**src/rtl/write_buffer.sv**
```systemverilog
// Write-through store buffer: FIFO of {addr,data} stores drained to memory, with
// combinational store-to-load forwarding lookup. Optional merging via WRITE_MERGE_EN.
module write_buffer #(
  parameter int ADDR_W = 15,
  parameter int DATA_W = 32,
  parameter int DEPTH  = 4
) (
  input  logic                       clk,
  input  logic                       rst_n,
  input  logic                       wr_valid,
  output logic                       wr_ready,
  input  logic [ADDR_W-1:0]          wr_addr,
  input  logic [DATA_W-1:0]          wr_data,
  output logic                       mem_valid,
  input  logic                       mem_ready,
  output logic [ADDR_W-1:0]          mem_addr,
  output logic [DATA_W-1:0]          mem_data,
  input  logic [ADDR_W-1:0]          lk_addr,
  output logic                       lk_hit,
  output logic [DATA_W-1:0]          lk_data,
  output logic [$clog2(DEPTH):0]     count,
  output logic                       full,
  output logic                       empty,
  output logic [15:0]                merge_count
);

  localparam int IDX_W = $clog2(DEPTH);
  localparam int PTR_W = IDX_W + 1;

  logic [PTR_W-1:0]  wr_ptr_q, wr_ptr_d;
  logic [PTR_W-1:0]  rd_ptr_q, rd_ptr_d;
  logic [ADDR_W-1:0] addr_q [DEPTH];
  logic [ADDR_W-1:0] addr_d [DEPTH];
  logic [DATA_W-1:0] data_q [DEPTH];
  logic [DATA_W-1:0] data_d [DEPTH];
  logic [IDX_W-1:0]  newest_idx;
  logic [IDX_W-1:0]  lk_slot;
  logic              merge_ok;
  logic              push;
  logic              pop;

  assign count      = wr_ptr_q - rd_ptr_q;
  assign full       = (count == PTR_W'(DEPTH));
  assign empty      = (count == '0);
  assign newest_idx = IDX_W'(wr_ptr_q - PTR_W'(1));

`ifdef WRITE_MERGE_EN
  logic [15:0] merge_count_q, merge_count_d;

  // The newest entry must not be the head, otherwise memory could see its data change.
  assign merge_ok    = (count >= PTR_W'(2)) && (addr_q[newest_idx] == wr_addr);
  assign merge_count = merge_count_q;

  always_comb begin
    merge_count_d = merge_count_q;
    if (push && merge_ok && (merge_count_q != 16'hFFFF)) merge_count_d = merge_count_q + 16'd1;
  end

  always_ff @(posedge clk or negedge rst_n) begin
    if (!rst_n) merge_count_q <= '0;
    else        merge_count_q <= merge_count_d;
  end
`else
  assign merge_ok    = 1'b0;
  assign merge_count = '0;
`endif

  assign wr_ready  = !full || merge_ok;
  assign mem_valid = !empty;
  assign mem_addr  = addr_q[rd_ptr_q[IDX_W-1:0]];
  assign mem_data  = data_q[rd_ptr_q[IDX_W-1:0]];
  assign push      = wr_valid && wr_ready;
  assign pop       = mem_valid && mem_ready;

  always_comb begin
    wr_ptr_d = wr_ptr_q;
    rd_ptr_d = rd_ptr_q;
    addr_d   = addr_q;
    data_d   = data_q;
    if (push) begin
      if (merge_ok) begin
        data_d[newest_idx] = wr_data;
      end else begin
        addr_d[wr_ptr_q[IDX_W-1:0]] = wr_addr;
        data_d[wr_ptr_q[IDX_W-1:0]] = wr_data;
        wr_ptr_d = wr_ptr_q + PTR_W'(1);
      end
    end
    if (pop) rd_ptr_d = rd_ptr_q + PTR_W'(1);
  end

  // Scan oldest to youngest so the last match (youngest) wins.
  always_comb begin
    lk_hit  = 1'b0;
    lk_data = '0;
    lk_slot = '0;
    for (int i = 0; i < DEPTH; i++) begin
      lk_slot = IDX_W'(rd_ptr_q + PTR_W'(i));
      if ((PTR_W'(i) < count) && (addr_q[lk_slot] == lk_addr)) begin
        lk_hit  = 1'b1;
        lk_data = data_q[lk_slot];
      end
    end
  end

  always_ff @(posedge clk or negedge rst_n) begin
    if (!rst_n) begin
      wr_ptr_q <= '0;
      rd_ptr_q <= '0;
      addr_q   <= '{default: '0};
      data_q   <= '{default: '0};
    end else begin
      wr_ptr_q <= wr_ptr_d;
      rd_ptr_q <= rd_ptr_d;
      addr_q   <= addr_d;
      data_q   <= data_d;
    end
  end

endmodule

```
**config.mk**
```make
export PLATFORM = asap7
export DESIGN_NAME = write_buffer
export DESIGN_NICKNAME = d
export VERILOG_FILES = /design/src/rtl/write_buffer.sv
export SDC_FILE = /design/constraint.sdc
export NUM_CORES = 1
export LEC_CHECK = 0
export ABC_AREA = 1
export BUFFER_PORTS_ARGS = -buffer_cell BUFx2_ASAP7_75t_R
export CORE_MARGIN = 0.5
export CORE_UTILIZATION = 25
export CORNER = BC
export CTS_CLUSTER_DIAMETER = 15
export DETAILED_ROUTE_END_ITERATION = 10
export PLACE_DENSITY = 0.43
export SYNTH_ARGS = -nofsm -noshare
export SYNTH_HDL_FRONTEND = slang
export SYNTH_SLANG_ARGS = --single-unit
```
**constraint.sdc**
```tcl
# times in ps, capacitances in fF
create_clock -name clk -period 897 [get_ports clk]
set_input_delay 44.85 -clock clk [delete_from_list [all_inputs] [get_ports clk]]
set_output_delay 44.85 -clock clk [all_outputs]
set_load 2 [all_outputs]
```
==> flow_summary.yaml <==
outcome:
  status: "complete, but fails checks"
  failed_checks: "slew limit"
clock_tree:
  cts_made_buffers: 17
  cts_buffer_depth: 2
  cts_tree: "done"
  cts_resized: 0
  path_clk_slew_ps: 21
  clock_latency_ps: 65
  clock-sinks: 194
  root_buffer: "BUFx8"
  cts_max_level: 4
sta:
  clock_skew_ps: 6.40
  post-route-min-period_ps: 743
  max-slew-margin-rel: -0.441
  clock.fmax_ghz: 1.35
  setup_viol: 0
  drv_slew: 92
  holdWs_ps: 4.30
  fin_crit_sh: 0.828
  fin_setup_tns_ps: 0
  tightestPinTransition_ps: 461
  fin_ws_ps: 154
  rsz0062_at_grt: "no"
  final_hold_viol_count: 0
synth:
  synth_common_cells: "514 x NOR2x1, 375 x AO21x1, 352 x NAND2x1"
  yosys_warnings: 1
  ys_types: 28
  seq_area_frac_synth: 0.269
  synth_top_area_share: 0.269
  ys_async_sr_fraction: 1.00
  synth_area_leaders: "DFFASRHQNx1 27%, NOR2x1 16%, AO21x1 12%, NAND2x1 11%, AOI21x1 7.7%"
  synth_most_common_cell: "NOR2x1"
  ys_ff_latch: 194
  ys.flop_type: "DFFASRHQNx1"
  netlist_area_um2: 273
  synthCells: 2395
  yosysTopAreaCell: "DFFASRHQNx1"
  avgSynthCellArea_um2: 0.114
route:
  wl_um: 7350
  wire_per_inst_um: 2.47
  drt-m2-wl_um: 3210
  drcViolationCount: 0
  m4_wirelength_um: 454
  via_count: 20700
  drt-initial-drc-count: 399
  drt_pass1_iterations: 4
  postRouteAntennaNets: 0
  route.m3.wl_um: 3550
  vias_per_cell: 6.97
floorplanning:
  die_area_um2: 1160
  die_h_um: 34.0
  ios: 169
  core-area_um2: 1090
  rows: 122
  die_w_um: 34.0
  initial_core_util: 0.251
job:
  cap_violations: 0
layout:
  antenna_cells: 0
  seqCellArea_um2: 73.5
  multi_input_area_um2: 177
  utilization: 0.278
  final_cell_area_um2: 303
  layout-drive-gt1-share: 0.181
  area_growth_pct: 10.8
  fillers: 5216
  nets: 2723
worst_setup_path:
  cp-start-kind: "flip-flop"
  crit_type: "reg -> out"
  cp-end-kind: "primary output"
  crit_path_max_fanout: 79
  cp.arrival_ps: 698
  crit_required_ps: 852
power_and_ir_drop:
  sequentialPowerShare: 0.178
  power_switching_w: 0.00198
  cellInternalPower_w: 0.00195
  swShare: 0.504
  peakVddDrop_uv: 5200
  p_clk_frac: 0.093
  combPwrFrac: 0.729
  p_per_area_nw_per_um2: 13000
  leakagePower_nw: 157
min_path:
  hp-class: "in -> async"
grt:
  grt-ovfl-total: 0
  groute.usage.overall: 0.0769
  grt_pass1_wl_um: 10900
  grt_max_degree: 129
  grt_pass1_vias: 18900
place:
  place_area_um2: 290
  gp_congestion: 0.563
  post-place-ws_ps: 283
  io_buffer_count: 152
  detailed_place_hpwl_um: 5070
logic make-up after synthesis:
family,count (synthesis),synth area share
compound gates,723,0.265
flops,194,0.269
buf+inv,374,0.0847
xor+xnor,20,0.0117
simple gates,1081,0.368
fa+ha+maj,1,0.000748
other cells,2,0.000320
what timing repair did:
| action | 4_1_cts | 5_1_grt |
|---|---|---|
| hold buffers | 45 | 3 |
| hold endpoints to repair | 81 | 7 |
| setup buffers | 0 | 0 |
final cells by class:
cell class	instances	share of cell area
Sequential cell	194	0.243
Tie cell	210	0.0304
Clock buffer	17	0.0175
Multi-Input combinational cell	1825	0.584
Tap cell	306	0.0295
Timing Repair Buffer	220	0.0552
Clock inverter	15	0.0133
Inverter	188	0.0275
worst paths after layout:
path                       cells after the start           to         from  slack (ps)
max                                           14  lk_data[19]  rd_ptr_q[1]         154
min reg2reg                                    2   data_q[71]   data_q[71]          52
max in group asynchronous                      5   data_q[62]        rst_n         688
max reg2reg                                   13   data_q[30]  rd_ptr_q[0]         292
min                                            3    data_q[2]        rst_n           4
min in group clk                               3    data_q[6]   wr_data[6]           6
state kept, by name, summed over array words and instances, names as in the netlist:
signal and cells:
addr_q 60, data_q 128, rd_ptr_q 3, wr_ptr_q 3
power groups by stage:
stage | Sequential (W) | Clock [W] | Combinational, W
2_1_floorplan | 0.000684 | 0 | 0.00244
3_3_place_gp | 0.000705 | 0 | 0.00281
3_5_place_dp | 0.000705 | 0 | 0.00283
4_1_cts | 0.000699 | 0.000375 | 0.00284
5_1_grt | 0.000709 | 0.000386 | 0.00299
6_report | 0.000697 | 0.000365 | 0.00286
metrics by stage:
stage / cells / total power [W]
after floorplan: 2603 / 0.00313
after global placement: 2895 / 0.00351
after detailed placement: 2895 / 0.00353
after CTS: 2972 / 0.00391
after global routing: 2975 / 0.00408
final: 2975 / 0.00393
placed cells by master (no fill, tap or decap):
cell type	synthesis	final
OR3x1	1	1
TIELOx1	1	16
TIEHIx1	1	194
CKINVDCx6p67	0	6
FAx1	1	1
NAND3x1	41	41
OA21x2	78	78
NAND2x2	4	8
BUFx16f	0	16
INVx5	0	3
BUFx6f	5	6
BUFx2	132	199
AND2x2	116	116
NOR2x2	2	3
AOI21x1	180	180
INVx4	1	3
AOI22x1	1	1
INVx11	0	1
BUFx4	0	1
XNOR2x2	2	2
DFFASRHQNx1	194	194
CKINVDCx8	0	2
AO21x1	375	375
BUFx3	42	14
BUFx8	0	1
INVx2	2	1
NAND2x1	352	348
INVx1	185	185
OAI21x1	89	89
NOR3x1	37	37
AND3x1	11	11
XOR2x2	18	18
OR2x2	3	3
NOR2x1	514	513
CKINVDCx10	0	2
routing by layer:
metal | vias up | GRT usage | part of all wire
M5 | 0 | 0.0145 | 0.018
M7 | - | 0 | 0
M2 | 11800 | 0.190 | 0.44
M1 | 7944 | - | -
M4 | 121 | 0.0148 | 0.062
M3 | 870 | 0.154 | 0.48
M6 | 0 | 0 | 0
critical path, stage by stage (launching register included):
cell	delay, ps
DFFASRHQNx1	51
BUFx3	49
BUFx6f	34
XNOR2x2	126
NOR2x1	26
AO21x1	25
NOR2x1	11
NOR2x1	10
NAND2x1	9
NOR2x1	12
NAND2x2	14
BUFx3	51
NOR3x1	26
AOI21x1	14
BUFx2	17
Note: power is estimated with default switching activity, not from simulation.
